--- src/rtl/mdu_pkg.sv ---
// Shared definitions for the iterative multiply/divide unit: operation codes,
// controller states and the per-operation step count.
package mdu_pkg;
    localparam int MD_ITERATIONS = 32;

    typedef enum logic [2:0] {
        OP_MULT  = 3'd0,
        OP_MULTU = 3'd1,
        OP_DIV   = 3'd2,
        OP_DIVU  = 3'd3,
        OP_MTHI  = 3'd4,
        OP_MTLO  = 3'd5
    } md_op_e;

    typedef enum logic [1:0] {
        S_IDLE = 2'd0,
        S_RUN  = 2'd1,
        S_DONE = 2'd2
    } md_state_e;

    function automatic logic is_div_op(input logic [2:0] op);
        return (op == OP_DIV) || (op == OP_DIVU);
    endfunction
endpackage

--- src/rtl/md_sign_fix.sv ---
// Signed-operand handling around the unsigned datapath: operand magnitudes on
// the way in, sign restoration and divide-by-zero result on the way out.
module md_sign_fix
    import mdu_pkg::*;
#(
    parameter int WIDTH = 32
) (
    input  logic [2:0]         op,
    input  logic [WIDTH-1:0]   x,
    input  logic [WIDTH-1:0]   y,
    input  logic [2*WIDTH-1:0] raw,
    output logic [WIDTH-1:0]   mag_x,
    output logic [WIDTH-1:0]   mag_y,
    output logic [WIDTH-1:0]   hi,
    output logic [WIDTH-1:0]   lo
);
    logic               signed_op, sx, sy;
    logic [2*WIDTH-1:0] prod;
    logic [WIDTH-1:0]   quot, rem;

    assign signed_op = (op == OP_MULT) || (op == OP_DIV);
    assign sx        = signed_op & x[WIDTH-1];
    assign sy        = signed_op & y[WIDTH-1];

    // Negating the most negative value wraps to itself, which is exactly 2^31 unsigned.
    assign mag_x = sx ? (~x + 1'b1) : x;
    assign mag_y = sy ? (~y + 1'b1) : y;

    assign prod = (sx ^ sy) ? (~raw + 1'b1) : raw;
    assign quot = (sx ^ sy) ? (~raw[WIDTH-1:0] + 1'b1) : raw[WIDTH-1:0];
    assign rem  = sx ? (~raw[2*WIDTH-1:WIDTH] + 1'b1) : raw[2*WIDTH-1:WIDTH];

    always_comb begin
        hi = rem;
        lo = quot;
        if (!is_div_op(op)) begin
            hi = prod[2*WIDTH-1:WIDTH];
            lo = prod[WIDTH-1:0];
        end else if (y == '0) begin
            // Divide by zero returns the dividend untouched, bypassing sign fixup.
            hi = x;
            lo = '1;
        end
    end
endmodule

--- src/rtl/mult_div_unit.sv ---
// Iterative radix-2 multiply/divide unit with architectural HI/LO registers;
// one shared 64-bit shift register and one 33-bit adder serve both operations.
module mult_div_unit
    import mdu_pkg::*;
#(
    parameter int WIDTH = 32
) (
    input  logic             clk,
    input  logic             rst_n,
    input  logic [2:0]       MDOp,
    input  logic             MDStart,
    input  logic [WIDTH-1:0] MDOpX,
    input  logic [WIDTH-1:0] MDOpY,
    output logic             MDBusy,
    output logic             MDDone,
    output logic [WIDTH-1:0] HI,
    output logic [WIDTH-1:0] LO
);
    localparam int CNT_W = $clog2(MD_ITERATIONS);

    md_state_e          state_q, state_d;
    logic [CNT_W-1:0]   cnt_q, cnt_d;
    logic [2:0]         op_q, op_d;
    logic [WIDTH-1:0]   x_q, x_d, y_q, y_d;
    logic [2*WIDTH-1:0] sr_q, sr_d;
    logic [WIDTH-1:0]   hi_q, hi_d, lo_q, lo_d;
    logic               busy_q, busy_d, done_q, done_d;

    logic               idle, div_run;
    logic [2:0]         sf_op;
    logic [WIDTH-1:0]   sf_x, sf_y, mag_x, mag_y, fix_hi, fix_lo;
    logic [WIDTH:0]     add_a, add_b, add_r;
    logic [2*WIDTH-1:0] sr_step;

    // In IDLE the sign logic sees the incoming request so the shift register
    // can be loaded with the dividend/multiplicand magnitude at the start edge.
    assign idle  = (state_q == S_IDLE);
    assign sf_op = idle ? MDOp  : op_q;
    assign sf_x  = idle ? MDOpX : x_q;
    assign sf_y  = idle ? MDOpY : y_q;

    md_sign_fix #(.WIDTH(WIDTH)) u_sign_fix (
        .op    (sf_op),
        .x     (sf_x),
        .y     (sf_y),
        .raw   (sr_step),
        .mag_x (mag_x),
        .mag_y (mag_y),
        .hi    (fix_hi),
        .lo    (fix_lo)
    );

    assign div_run = is_div_op(op_q);
    assign add_a   = div_run ? sr_q[2*WIDTH-1:WIDTH-1] : {1'b0, sr_q[2*WIDTH-1:WIDTH]};
    assign add_b   = {1'b0, mag_y};
    assign add_r   = div_run ? (add_a - add_b) : (add_a + add_b);

    // Remainder stays below the divisor, so bit WIDTH of the difference is a clean borrow.
    always_comb begin
        if (div_run)
            sr_step = add_r[WIDTH] ? {sr_q[2*WIDTH-2:0], 1'b0}
                                   : {add_r[WIDTH-1:0], sr_q[WIDTH-2:0], 1'b1};
        else
            sr_step = sr_q[0] ? {add_r, sr_q[WIDTH-1:1]} : {1'b0, sr_q[2*WIDTH-1:1]};
    end

    always_comb begin
        state_d = state_q;
        cnt_d   = cnt_q;
        op_d    = op_q;
        x_d     = x_q;
        y_d     = y_q;
        sr_d    = sr_q;
        hi_d    = hi_q;
        lo_d    = lo_q;
        busy_d  = busy_q;
        done_d  = done_q;
        case (state_q)
            S_IDLE: begin
                if (MDStart) begin
                    case (MDOp)
                        OP_MULT, OP_MULTU, OP_DIV, OP_DIVU: begin
                            op_d    = MDOp;
                            x_d     = MDOpX;
                            y_d     = MDOpY;
                            sr_d    = {{WIDTH{1'b0}}, mag_x};
                            cnt_d   = '0;
                            state_d = S_RUN;
                            busy_d  = 1'b1;
                        end
                        OP_MTHI: hi_d = MDOpX;
                        OP_MTLO: lo_d = MDOpX;
                        default: ;
                    endcase
                end
            end
            S_RUN: begin
                sr_d  = sr_step;
                cnt_d = cnt_q + 1'b1;
                if (cnt_q == CNT_W'(MD_ITERATIONS - 1)) begin
                    hi_d    = fix_hi;
                    lo_d    = fix_lo;
                    cnt_d   = '0;
                    state_d = S_DONE;
                    done_d  = 1'b1;
                end
            end
            default: begin
                state_d = S_IDLE;
                busy_d  = 1'b0;
                done_d  = 1'b0;
            end
        endcase
    end

    always_ff @(posedge clk or negedge rst_n) begin
        if (!rst_n) begin
            state_q <= S_IDLE;
            cnt_q   <= '0;
            op_q    <= '0;
            x_q     <= '0;
            y_q     <= '0;
            sr_q    <= '0;
            hi_q    <= '0;
            lo_q    <= '0;
            busy_q  <= 1'b0;
            done_q  <= 1'b0;
        end else begin
            state_q <= state_d;
            cnt_q   <= cnt_d;
            op_q    <= op_d;
            x_q     <= x_d;
            y_q     <= y_d;
            sr_q    <= sr_d;
            hi_q    <= hi_d;
            lo_q    <= lo_d;
            busy_q  <= busy_d;
            done_q  <= done_d;
        end
    end

    assign MDBusy = busy_q;
    assign MDDone = done_q;
    assign HI     = hi_q;
    assign LO     = lo_q;
endmodule

--- config.mk ---
export PLATFORM = asap7
export DESIGN_NAME = mult_div_unit
export DESIGN_NICKNAME = d
export VERILOG_FILES = /design/src/rtl/mdu_pkg.sv /design/src/rtl/md_sign_fix.sv /design/src/rtl/mult_div_unit.sv
export SDC_FILE = /design/constraint.sdc
export NUM_CORES = 1
export LEC_CHECK = 0
export BUFFER_PORTS_ARGS = -buffer_cell BUFx2_ASAP7_75t_R
export CAP_MARGIN = 25
export CORE_MARGIN = 1
export CORE_UTILIZATION = 60
export CORNER = BC
export CTS_CLUSTER_SIZE = 24
export DETAILED_ROUTE_END_ITERATION = 8
export GPL_ROUTABILITY_DRIVEN = 0
export PLACE_DENSITY = 0.78
export SYNTH_ARGS = -nofsm -noshare
export SYNTH_HDL_FRONTEND = slang
export SYNTH_SLANG_ARGS = --single-unit
--- constraint.sdc ---
# times in ps, capacitances in fF
create_clock -name clk -period 960 [get_ports clk]
set_input_delay 192 -clock clk [delete_from_list [all_inputs] [get_ports clk]]
set_output_delay 192 -clock clk [all_outputs]
set_load 5 [all_outputs]
Word level (Yosys, flattened, before mapping):

Cells that the tools add are included.

* bits of input ports: 70
* output and inout port bits: 66
* word-level logic and storage cells: 101
* bits in registers: 204

* reductions and logical operators: 16
* bitwise logic cells: 10
* equal/unequal tests: 16
* multiplexer cells: 41
* add/sub/neg operators: 8

Operators with widths (count)
* 2-to-1 mux 32 bit: 16
* 2-to-1 mux 64 bit: 6
* adder 32 x 1 -> 32 bit (second input constant): 4
* NOT 32 bit: 4
* case mux 32 bit (2 select lines): 2
* case mux 64 bit (2 select lines): 1
* 2-to-1 mux 33 bit: 2
* adder 64 x 1 -> 64 bit (second input constant): 1
* NOT 64 bit: 1
* adder 33 x 32 -> 33 bit: 1
* subtractor 33 x 32 -> 33 bit: 1
* logical NOT 32 bit: 1
* equality test 3 x 2 -> 1 bit (second input constant): 6
* 2-to-1 mux 5 bit: 3
* AND reduction 3 bit: 4
* case mux 5 bit (2 select lines): 1
* AND reduction 4 bit: 2
* equality test 3 bit (second input constant): 2
* logical NOT 3 bit: 2
* 2-to-1 mux 2 bit: 3
* != test 2 x 1 -> 1 bit (second input constant): 3
* adder 5 x 1 -> 5 bit (second input constant): 1
* equality test 5 bit (second input constant): 1
* != test 2 bit (second input constant): 2
* other kinds (14): 21

Longest topological paths before layout:

Gate-level depths: netlist of the first run.

* depth in word-level cells: 17
* depth in mapped cells: 33
* depth with buffers taken out: 25

Modules after synthesis:

From an unflattened synthesis of the first run, not the netlist that was laid out.

* cells, all modules: 2703
* area total of the unflattened synthesis: 325.630 um2

Modules (own cells, without submodules)
* mult_div_unit: area an instance 249.056 um2, cells each 1984, instances 1, seq. area each 77.332 um2
* md_sign_fix: area an instance 76.574 um2, cells each 719, instances 1, seq. area each 0.000 um2

Worst setup path after synthesis of the first run:

No wires, ideal clock.

* kind: input port to flip-flop
* from: in MDOp[2]
* to: reg hi_q[21] (netlist: HI[21])
* path slack: 164.9 ps
* buffers on the path: 5
* library setup time: 15.0 ps
* required time: 945.0 ps
* data arrival time: 780.1 ps
* cell stages on the path: 27
* cell sequence: NOR2x1 -> AND3x1 -> OR3x1 -> BUFx2 -> AND2x2 -> BUFx2 -> NAND2x1 -> XNOR2x2 -> FAx1 -> AND3x1 -> OA31x2 -> OA31x2 -> OA21x2 -> OR4x1 -> BUFx2 -> AOI211x1 -> OA31x2 -> OA21x2 -> BUFx3 -> AOI211x1 -> AND4x2 -> AND4x1 -> BUFx3 -> AO21x1 -> XNOR2x2 -> AO221x1 -> OAI21x1

* longest elaborated chain between the ends: 16
* elaborated cells on any way between the ends: 29
* classes of those cells: add/sub: 4; eq/ne: 4; mux: 12; bitwise: 5; reduce/logical: 4

RTL lines
* start, declared: RTL line mult_div_unit.sv:10 `input logic [2:0] MDOp,`
* 2-to-1 mux 3 bit: RTL line mult_div_unit.sv:38 `assign sf_op = idle ? MDOp : op_q;`
* equality test 3 x 2 -> 1 bit / logical NOT 3 bit (equally long branches): RTL line mdu_pkg.sv:22, md_sign_fix.sv:21
* logical OR 1 bit: RTL line md_sign_fix.sv:21 `assign signed_op = (op == OP_MULT) || (op == OP_DIV);`
* AND 1 bit: RTL line md_sign_fix.sv:23 `assign sy = signed_op & y[WIDTH-1];`
* 2-to-1 mux 32 bit: RTL line md_sign_fix.sv:27 `assign mag_y = sy ? (~y + 1'b1) : y;`
* adder 33 x 32 -> 33 bit / subtractor 33 x 32 -> 33 bit (equally long branches): RTL line mult_div_unit.sv:56 `assign add_r = div_run ? (add_a - add_b) : (add_a + add_b);`
* 2-to-1 mux 33 bit: RTL line mult_div_unit.sv:56
* 2-to-1 mux 64 bit (on tied branches): RTL line mult_div_unit.sv:64, mult_div_unit.sv:61
* 2-to-1 mux 64 bit: RTL line mult_div_unit.sv:60 `if (div_run)`
* NOT 32 bit: RTL line md_sign_fix.sv:31 `assign rem = sx ? (~raw[2*WIDTH-1:WIDTH] + 1'b1) : raw[2*WIDTH-1:WIDTH];`
* adder 32 x 1 -> 32 bit: RTL line md_sign_fix.sv:31
* 2-to-1 mux 32 bit: RTL line md_sign_fix.sv:31
* 2-to-1 mux 32 bit: RTL line md_sign_fix.sv:39 `end else if (y == '0) begin`
* 2-to-1 mux 32 bit: RTL line md_sign_fix.sv:36 `if (!is_div_op(op)) begin`
* 2-to-1 mux 32 bit: RTL line mult_div_unit.sv:100 `if (cnt_q == CNT_W'(MD_ITERATIONS - 1)) begin`
* case mux 32 bit (2 select lines): RTL line mult_div_unit.sv:78 `case (state_q)`
* end signal, assigned: RTL line mult_div_unit.sv:135 `hi_q <= hi_d;`
* end, declared: RTL line mult_div_unit.sv:26 `logic [WIDTH-1:0] hi_q, hi_d, lo_q, lo_d;`

Parallel ways exist; a longest one is shown, timed or not. The select of a mux whose other input is x is not followed.
A chain may end at the register's enable or synchronous reset.

Final worst setup path of the first run:

* from: reg state_q[1]
* to: reg hi_q[15] (netlist: HI[15])

* longest elaborated chain between the ends: 17
* elaborated cells on any way between the ends: 38
* classes of those cells: add/sub: 5; eq/ne: 6; mux: 14; bitwise: 6; reduce/logical: 7

RTL lines
* start, declared: RTL line mult_div_unit.sv:21 `md_state_e state_q, state_d;`
* start signal, assigned: RTL line mult_div_unit.sv:129 `state_q <= state_d;`
* branches (longest 17 deep; another with adder 64 x 1 -> 64 bit)

Parallel ways; which one is timed is not known. The select of a mux whose other input is x is not followed.

==> results of run 1 <==
-- per-layer routing --
metal / GRT usage (%) / share of wire, % / vias up
M1: - / - / 10000
M2: 36.4 / 29 / 15800
M3: 39.3 / 53 / 2902
M4: 2.86 / 13 / 363
M5: 5.00 / 4.8 / 2
M6: 0 / 0.010 / 0
M7: 0 / 0 / -
-- metrics by stage --
stage	util, %	cell area [sq um]
floorplan	-	345
global placement	62.6	348
detailed placement	62.7	349
CTS	63.9	355
global route	64.0	355
finish	64.0	355
-- final cells by class --
class / instances / area (sq um)
multi-input combinational: 2137 / 237
fill: 2909 / 200
sequential: 204 / 77.3
timing repair buffer: 165 / 13.4
tie: 204 / 8.92
inverter: 156 / 6.82
clock buffer: 22 / 5.73
tap: 174 / 5.07
clock inverter: 2 / 0.700
-- critical path, stage by stage (launching register included) --
cell         delay [ps]
DFFASRHQNx1          50
BUFx3                58
AND2x2               29
BUFx3                40
AND3x1               25
OA222x2              30
AND3x1               72
AND4x1               42
OR4x1                25
NAND2x1              15
OR4x1                39
OR5x1                38
AOI211x1             28
OA31x2               35
NOR2x1               36
AOI221x1             50
AND4x1               45
AND4x1               52
NOR3x1               22
OR3x1                23
OA211x2              26
OAI21x1               9
-- cell usage after synthesis, types with 19 or more instances --
library cell | count | area (sq um)
AO21x1 | 367 | 32.1
DFFASRHQNx1 | 204 | 77.3
NOR2x1 | 175 | 15.3
AND3x1 | 169 | 14.8
BUFx2 | 167 | 12.2
INVx1 | 156 | 6.82
NAND2x1 | 141 | 12.3
XNOR2x2 | 137 | 22.0
AND2x2 | 120 | 10.5
OA21x2 | 106 | 10.8
AOI21x1 | 99 | 11.5
OR3x1 | 98 | 8.57
OA211x2 | 79 | 9.21
OAI21x1 | 76 | 8.86
AND4x1 | 71 | 7.25
AO221x1 | 57 | 8.31
OR4x1 | 53 | 5.41
OR2x2 | 44 | 3.85
AOI211x1 | 31 | 5.42
AO32x1 | 30 | 3.50
OA31x2 | 29 | 6.34
NAND3x1 | 28 | 4.49
AND5x1 | 25 | 2.92
OAI22x1 | 22 | 3.21
AO211x2 | 20 | 4.67
AOI22x1 | 19 | 2.77
BUFx3 | 19 | 1.66
NOR3x1 | 19 | 3.05
-- registers in the layout (all words and copies together), names as in the netlist, 2 cells and up --
register / flops
sr_q: 64
cnt_q: 5
op_q: 3
HI: 32
state_q: 2
y_q: 32
LO: 32
x_q: 32
-- cell families (layout without fill, tap and decap cells) --
family / count (synthesis) / after routing / synth area share [%]
adders and majority gates: 20 / 20 / 0.823
buffers and inverters: 350 / 345 / 6.52
xor gates and xnor gates: 161 / 161 / 7.72
AOI/OAI and AO/OA: 987 / 987 / 34.7
and+or+nand+nor: 969 / 969 / 27.2
DFF: 204 / 204 / 23.0
other: 1 / 204 / 0.0130
-- path summary, 6_finish.rpt --
check / start / to / slack, ps / cells past startpoint
hold / removal: LO[28]$_DFFE_PN0P_ / LO[28]$_DFFE_PN0P_ / 39 / 1
max in group asynchronous: rst_n / y_q[12]$_DFFE_PN0P_ / 693 / 2
setup / recovery: state_q[1]$_DFFE_PN0P_ / HI[15]$_DFFE_PN0P_ / 122 / 21
hold reg to reg: LO[28]$_DFFE_PN0P_ / LO[28]$_DFFE_PN0P_ / 39 / 1
setup reg to reg: state_q[1]$_DFFE_PN0P_ / HI[15]$_DFFE_PN0P_ / 122 / 21
min in group asynchronous: rst_n / LO[20]$_DFFE_PN0P_ / 144 / 1
-- layout by cell type, fill, tap and decap left out, drive strengths merged, types with 26 or more instances in the layout --
cell       instances
AND2             121
AND4              75
AND5              26
OA211             79
NAND3             28
AO21             368
NAND2            142
INV              156
AO221             57
OR4               54
OAI21             76
AND3             171
BUF              187
OA21             106
TIEHI            204
AOI211            31
AOI21             99
OR3              101
OR2               44
OA31              29
DFFASRHQN        204
NOR2             175
XNOR2            148
AO32              30
==> impl_results.md, run 1 <==
* Vias in the first global route at 24800
* Row cnt at a little under 90
* #FFs+latches synth at 204
* Peak fanout along the critical path at slightly below 60
* Max-slew headroom at -4.67%
* Place WS at 88.0 ps
* First-pass GRT wire length at between 10 and 15 mm
* Die H at 25.7 um
* HP Class: reg -> reg
* Core region area at ~560 sq um
* Unrepaired setup endpoints after global routing: false
* Routed wire per std cell at around 3.3 um
* Routed length on M4 at around 1.3 mm
* Hold buffer count at cts at 0
* Startpoint types: register
* Hpwl dp at about 7.6 mm
* Share of layout cells above drive strength 1 at 27.8%
* Number of routed nets with antenna violations at 0
* Max Root-Sink Buffers at 3
* WL M3 at 5.34 mm
* I/O pins at 136
* Iteration-0 DRC Markers at between 800 and 900
* Min Tclk post-route at about 840 ps
* Initial Utilization at roughly three fifths
* WHS at 39.0 ps
* Sinks on Clock Net at between 200 and 250
* Clock Skew at ~7.4 ps
* CTS resizes at 0
* Diode count at 0
* Syn_area_per_cell at roughly 0.12 sq um
* Final worst setup slack at 122 ps
* # setup viols final at 0
* M2 wire length at approximately 2.9 mm
* Total Nets Final at about 3000
* Max-cap violation count at 0
* Critical Path RT at 1012 ps
* CP Class: reg -> reg
* Fin cells at approximately 3100
* Via count at 29100
* Post-synthesis sequential area ratio at 23.0%
* Async set-reset flop share out of synthesis at 100%
* DRT Pass-1 Iters at 5
* Post-CTS Repair Setup Buffers at 0
* Routed vias/inst at ~9.5
* Part of the cycle the worst path needs at ~87%
* Pins Over Slew Limit at 18
* Later-pin clock latency in the skew report at between 60 and 70 ps
* Distinct cells, synth at around 50
* Peak Freq at between 1 and 1.5 GHz
* Total CTS buffers at 14
* Clock Tree Root: BUFx8
* Synthesis-to-finish area growth at 5.61%
* Ys Warns at 1
* Failing checks: slew limit
* Synth Instances at 2692
* Worst Setup End Kind: register
* Drt total wl at approximately 10 mm
* Drt drc at 0
* DIE AREA at about 660 sq um
* Final hold violations at 0
* Arrival time at the worst endpoint at 890 ps
* Clk slew on worst S/H paths at between 15 and 20 ps
* Slew @ Worst Pin at 335 ps
* Status: finished with violations
* Setup TNS at 0 ps
* Ys flop type: DFFASRHQNx1
* GRT Total Usage at approximately 17%
* Post-synthesis cell area at between 300 and 400 sq um
* Congestion Overflow GR at 0
* Die X at 25.7 um
* PortBufs at approximately 140
* TritonCTS clock tree: built
* Placed cells at slightly above 3000
* Largest net degree at the start of global routing at 110
* H-tree depth at 1
Power of run 1 is not shown: default switching activity piles up to over one toggle a cycle in this logic, so the estimate is an artifact.
==> run 2: changes to the inputs <==
Settings changed: CORE_ASPECT_RATIO set to 0.5.
==> run 2 against run 1 <==
  * Utilization increased by 0.082 points
  * Worst setup slack got worse by 41 ps
  * Highest routed layer unchanged
  * Global-route usage decreased by 0.48 points
  * Sequential share of layout area increased by 0.17 points
  * The flow still finishes with violations (slew limit)
  * Critical path depth increased by 3
  * Non-clock buffer count increased by 1
  * Maximum frequency decreased by 4.7%
==> impl_results.md, run 2 (same netlist as run 1, synthesis figures left out) <==
* Die X at approximately 35 um
* Largest net degree at the start of global routing at roughly 120
* GRT Total Usage at roughly 17%
* CP Class: reg -> reg
* # setup viols final at 0
* Setup TNS at 0 ps
* Final hold violations at 0
* Max-slew headroom at -22.4%
* Status: finished with violations
* Later-pin clock latency in the skew report at 68 ps
* Congestion Overflow GR at 0
* Row cnt at 61
* Vias in the first global route at around 24000
* Reg with most FFs: sr_q
* Failing checks: slew limit
* Total Nets Final at a little under 3000
* Synthesis-to-finish area growth at 4.78%
* Max-cap violation count at 0
* Commonest cells after routing, fill and taps aside: AO21x1 (367), DFFASRHQNx1 (204), TIEHIx1 (204)
* # fillers at ~3100
* Dpl cell area at around 350 sq um
* Routed wire per std cell at between 3 and 4 um
* DIE AREA at 665 sq um
* Initial Utilization at about three fifths
* Max Root-Sink Buffers at 3
* Post-CTS Repair Setup Buffers at 0
* Core region area at 551 sq um
* Drt total wl at 9.62 mm
* I/O pins at 136
* First-pass GRT wire length at roughly 14 mm
* Number of routed nets with antenna violations at 0
* Slew @ Worst Pin at about 390 ps
* H-tree depth at 1
* Total CTS buffers at 12
* Unrepaired setup endpoints after global routing: false
* Hold buffer count at cts at 0
* Share of layout cells above drive strength 1 at between 20% and 30%
* PortBufs at around 140
* Clock Tree Root: BUFx8
* Drt drc at 0
* Clk slew on worst S/H paths at 22 ps
* Critical Path RT at approximately 1000 ps
* Clock Skew at slightly above 9 ps
* Worst Setup End Kind: register
* Min Tclk post-route at 879 ps
* HP Class: reg -> reg
* Die H at 18.7 um
* Peak Freq at 1.14 GHz
* Sinks on Clock Net at slightly above 200
* Hpwl dp at around 7.4 mm
* Startpoint types: register
* DRT Pass-1 Iters at 6
* Part of the cycle the worst path needs at roughly nine tenths
* Peak fanout along the critical path at 38
* Max FFs per register at 64
* Commonest non-fill, non-tap cell in the layout: AO21x1
* Arrival time at the worst endpoint at roughly 930 ps
* TritonCTS clock tree: built
* Diode count at 0
* Routed vias/inst at between 9 and 10
* Final Instance Area at roughly 350 sq um
* CTS resizes at 0
* Via count at between 20000 and 30000
* WHS at between 30 and 40 ps
* Iteration-0 DRC Markers at between 800 and 900
* Pins Over Slew Limit at 61
==> run 2: changes by cell type in the layout (fill, tap and decap cells not counted), sizes merged <==
cell / previous run / this run
BUF: 187 / 180
CKINVDC: 2 / 0
INV: 156 / 158
==> run 2: worst max-delay path, cell delays in order (launching register included) <==
cell and delay [ps]:
DFFASRHQNx1 50, BUFx3 29, NAND2x2 63, AND4x1 38, OR3x1 23, BUFx3 23
AND2x2 46, NAND2x1 23, XNOR2x2 30, FAx1 19, AND3x1 24, OA31x2 22
OA31x2 26, OA21x2 20, OR4x1 37, AO211x2 33, AO31x2 23, AND3x1 64
AOI221x1 73, AND4x1 35, AND4x1 36, OA21x2 26, OR3x1 19, OA211x2 26
OAI21x1 9
==> run 2: metrics by stage <==
stage	util (%)	setup slack, ps	instances
after global routing	64.0	65.0	3036
after global placement	63.1	69.2	3015
after CTS	64.0	106	3035
after floorplan	-	165	2895
after detailed placement	63.2	61.8	3019
final	64.0	80.6	3036
==> run 2: per-layer routing <==
layer	global-route usage, %	wire [um]	vias to the layer above
M7	0	0	-
M6	0	2	0
M5	2.89	279	6
M4	5.83	1770	284
M3	33.5	4500	2939
M2	40.0	3070	15700
M1	-	-	10000
==> run 2: worst paths after layout <==
check                                     endpoint  slack (ps)                    from  cells past startpoint
worst max-delay path            HI[15]$_DFFE_PN0P_          81  state_q[0]$_DFFE_PN0P_                     24
worst min-delay path             HI[0]$_DFFE_PN0P_          38       HI[0]$_DFFE_PN0P_                      1
worst max register to register  HI[15]$_DFFE_PN0P_          81  state_q[0]$_DFFE_PN0P_                     24
worst min register to register   HI[0]$_DFFE_PN0P_          38       HI[0]$_DFFE_PN0P_                      1
max in group asynchronous       LO[27]$_DFFE_PN0P_         687                   rst_n                      3
min in group asynchronous       y_q[4]$_DFFE_PN0P_         136                   rst_n                      1
==> run 2: area by class of cell <==
class / count / area [sq um] / share of cell area (%)
Multi-Input combinational cell: 2137 / 237 / 67.3
Sequential cell: 204 / 77.3 / 21.9
Timing Repair Buffer: 166 / 13.5 / 3.84
Tie cell: 204 / 8.92 / 2.53
Inverter: 156 / 6.82 / 1.94
Tap cell: 153 / 4.46 / 1.27
Clock buffer: 14 / 3.91 / 1.11
Clock inverter: 2 / 0.175 / 0.0496
Power of run 2 is left out for the same reason.
==> run 3: changes to the inputs <==
Settings changed: MAX_ROUTING_LAYER set to M5.
==> run 3 against run 2 <==
  * The run now ends clean
  * Critical path depth did not move
  * Count of clock-buffer cells in the layout did not move
  * Die area did not move
  * Register-to-register slack improved by 7 ps
  * Routed wire length rose by 0.28%
  * Non-clock buffer count rose by 1
  * Flip-flop and latch count did not move
  * First-iteration DRC count rose by 15%
  * Via count fell by 0.89%
  * Worst setup slack improved by 6.7 ps
  * Cell area barely moved
  * Worst hold slack improved by 0.21 ps
  * Largest cell class unchanged
==> impl_results.md, run 3 (same netlist as run 1, synthesis figures left out) <==
* Largest net degree at the start of global routing at roughly 120
* Drt drc at 0
* Number of routed nets with antenna violations at 0
* Routed vias/inst at about 9.4
* Sinks on Clock Net at 204
* Die H at about 19 um
* First-pass GRT wire length at ~14 mm
* DIE AREA at between 600 and 700 sq um
* Max-cap violation count at 0
* PortBufs at around 140
* Routed wire per std cell at ~3.2 um
* Critical Path RT at roughly 1000 ps
* I/O pins at ~140
* Commonest cells after routing, fill and taps aside: AO21x1 (367), DFFASRHQNx1 (204), TIEHIx1 (204)
* TritonCTS clock tree: built
* Hpwl dp at approximately 7.4 mm
* Clk slew on worst S/H paths at between 15 and 20 ps
* Min Tclk post-route at about 870 ps
* GRT Total Usage at between 20% and 30%
* Core region area at between 500 and 600 sq um
* Iteration-0 DRC Markers at about 960
* Die X at 35.5 um
* Max FFs per register at 64
* CP Class: reg -> reg
* Total CTS buffers at 12
* Pins Over Slew Limit at 0
* Vias in the first global route at between 20000 and 25000
* Clock Skew at 8.63 ps
* Worst Setup End Kind: register
* Placed cells at roughly 3000
* CTS resizes at 0
* Post-CTS Repair Setup Buffers at 0
* Arrival time at the worst endpoint at between 900 and 1000 ps
* Hold buffer count at cts at 0
* Diode count at 0
* Reg with most FFs: sr_q
* Synthesis-to-finish area growth at 4.80%
* Setup TNS at 0 ps
* Drt total wl at a little under 10 mm
* DRT Pass-1 Iters at 8
* Slew @ Worst Pin at roughly 250 ps
* Max Root-Sink Buffers at 3
* Dpl cell area at approximately 350 sq um
* Reg2reg setup slack at about 87 ps
* H-tree depth at 1
* Peak Freq at around 1.1 GHz
* Fin cells at roughly 3000
* Part of the cycle the worst path needs at 90.9%
* Initial Utilization at 61.1%
* Via count at ~29000
* Status: complete, no violations
* Later-pin clock latency in the skew report at around 67 ps
* Commonest non-fill, non-tap cell in the layout: AO21x1
* Peak fanout along the critical path at 39
* # setup viols final at 0
* Congestion Overflow GR at 0
* Final Instance Area at ~350 sq um
* Startpoint types: register
* HP Class: reg -> reg
* Clock Tree Root: BUFx8
* Total Nets Final at just under 3000
* Final hold violations at 0
* Max-slew headroom at 21.9%
* Share of layout cells above drive strength 1 at ~28%
* Unrepaired setup endpoints after global routing: false
* Row cnt at 61
## run 3: layer usage
metal  vias up  GRT usage [%]  routed length, um
M1       10000              -                  -
M3        2774           33.6               4540
M4         251           5.28               1600
M2       15600           40.6               3240
M6           0              -                  0
M7           -              -                  0
M5           0           3.01                274
## run 3: critical path: stages, from the launching register on
cell,delay (ps)
DFFASRHQNx1,49
BUFx3,31
NAND2x2,62
AND4x1,38
OR3x1,23
BUFx3,24
AND2x2,46
NAND2x1,24
XNOR2x2,30
FAx1,19
AND3x1,24
OA31x2,22
OA31x2,26
OA21x2,20
OR4x1,36
AO211x2,34
AO31x2,23
AND3x1,64
AOI221x1,72
AND4x1,34
AND4x1,36
OA21x2,26
OR3x1,19
OA211x2,26
OAI21x1,9
## run 3: area by class of cell
| type | instances | area (sq um) |
|---|---|---|
| Clock buffer | 14 | 3.81 |
| Clock inverter | 2 | 0.190 |
| Fill cell | 3033 | 198 |
| Inverter | 156 | 6.82 |
| Multi-Input combinational cell | 2137 | 237 |
| Sequential cell | 204 | 77.3 |
| Tap cell | 153 | 4.46 |
| Tie cell | 204 | 8.92 |
| Timing Repair Buffer | 167 | 13.7 |
## run 3: final timing paths
kind / startpoint / endpoint / depth (start not counted)
worst max-delay path: state_q[0]$_DFFE_PN0P_ / HI[15]$_DFFE_PN0P_ / 24
worst min register to register: HI[0]$_DFFE_PN0P_ / HI[0]$_DFFE_PN0P_ / 1
worst min-delay path: HI[0]$_DFFE_PN0P_ / HI[0]$_DFFE_PN0P_ / 1
max in group asynchronous: rst_n / LO[29]$_DFFE_PN0P_ / 3
worst max register to register: state_q[0]$_DFFE_PN0P_ / HI[15]$_DFFE_PN0P_ / 24
min in group asynchronous: rst_n / y_q[18]$_DFFE_PN0P_ / 1
## run 3: through the flow
stage          worst slack (ps)  hold WS [ps]  utilization (%)
3_3_place_gp               69.1          38.1             63.1
2_1_floorplan               165          36.9                -
4_1_cts                     112          38.7             64.0
3_5_place_dp               63.1          38.5             63.3
5_1_grt                    68.6          39.5             64.0
6_report                   87.2          38.5             64.0
Power of run 3 is left out for the same reason.
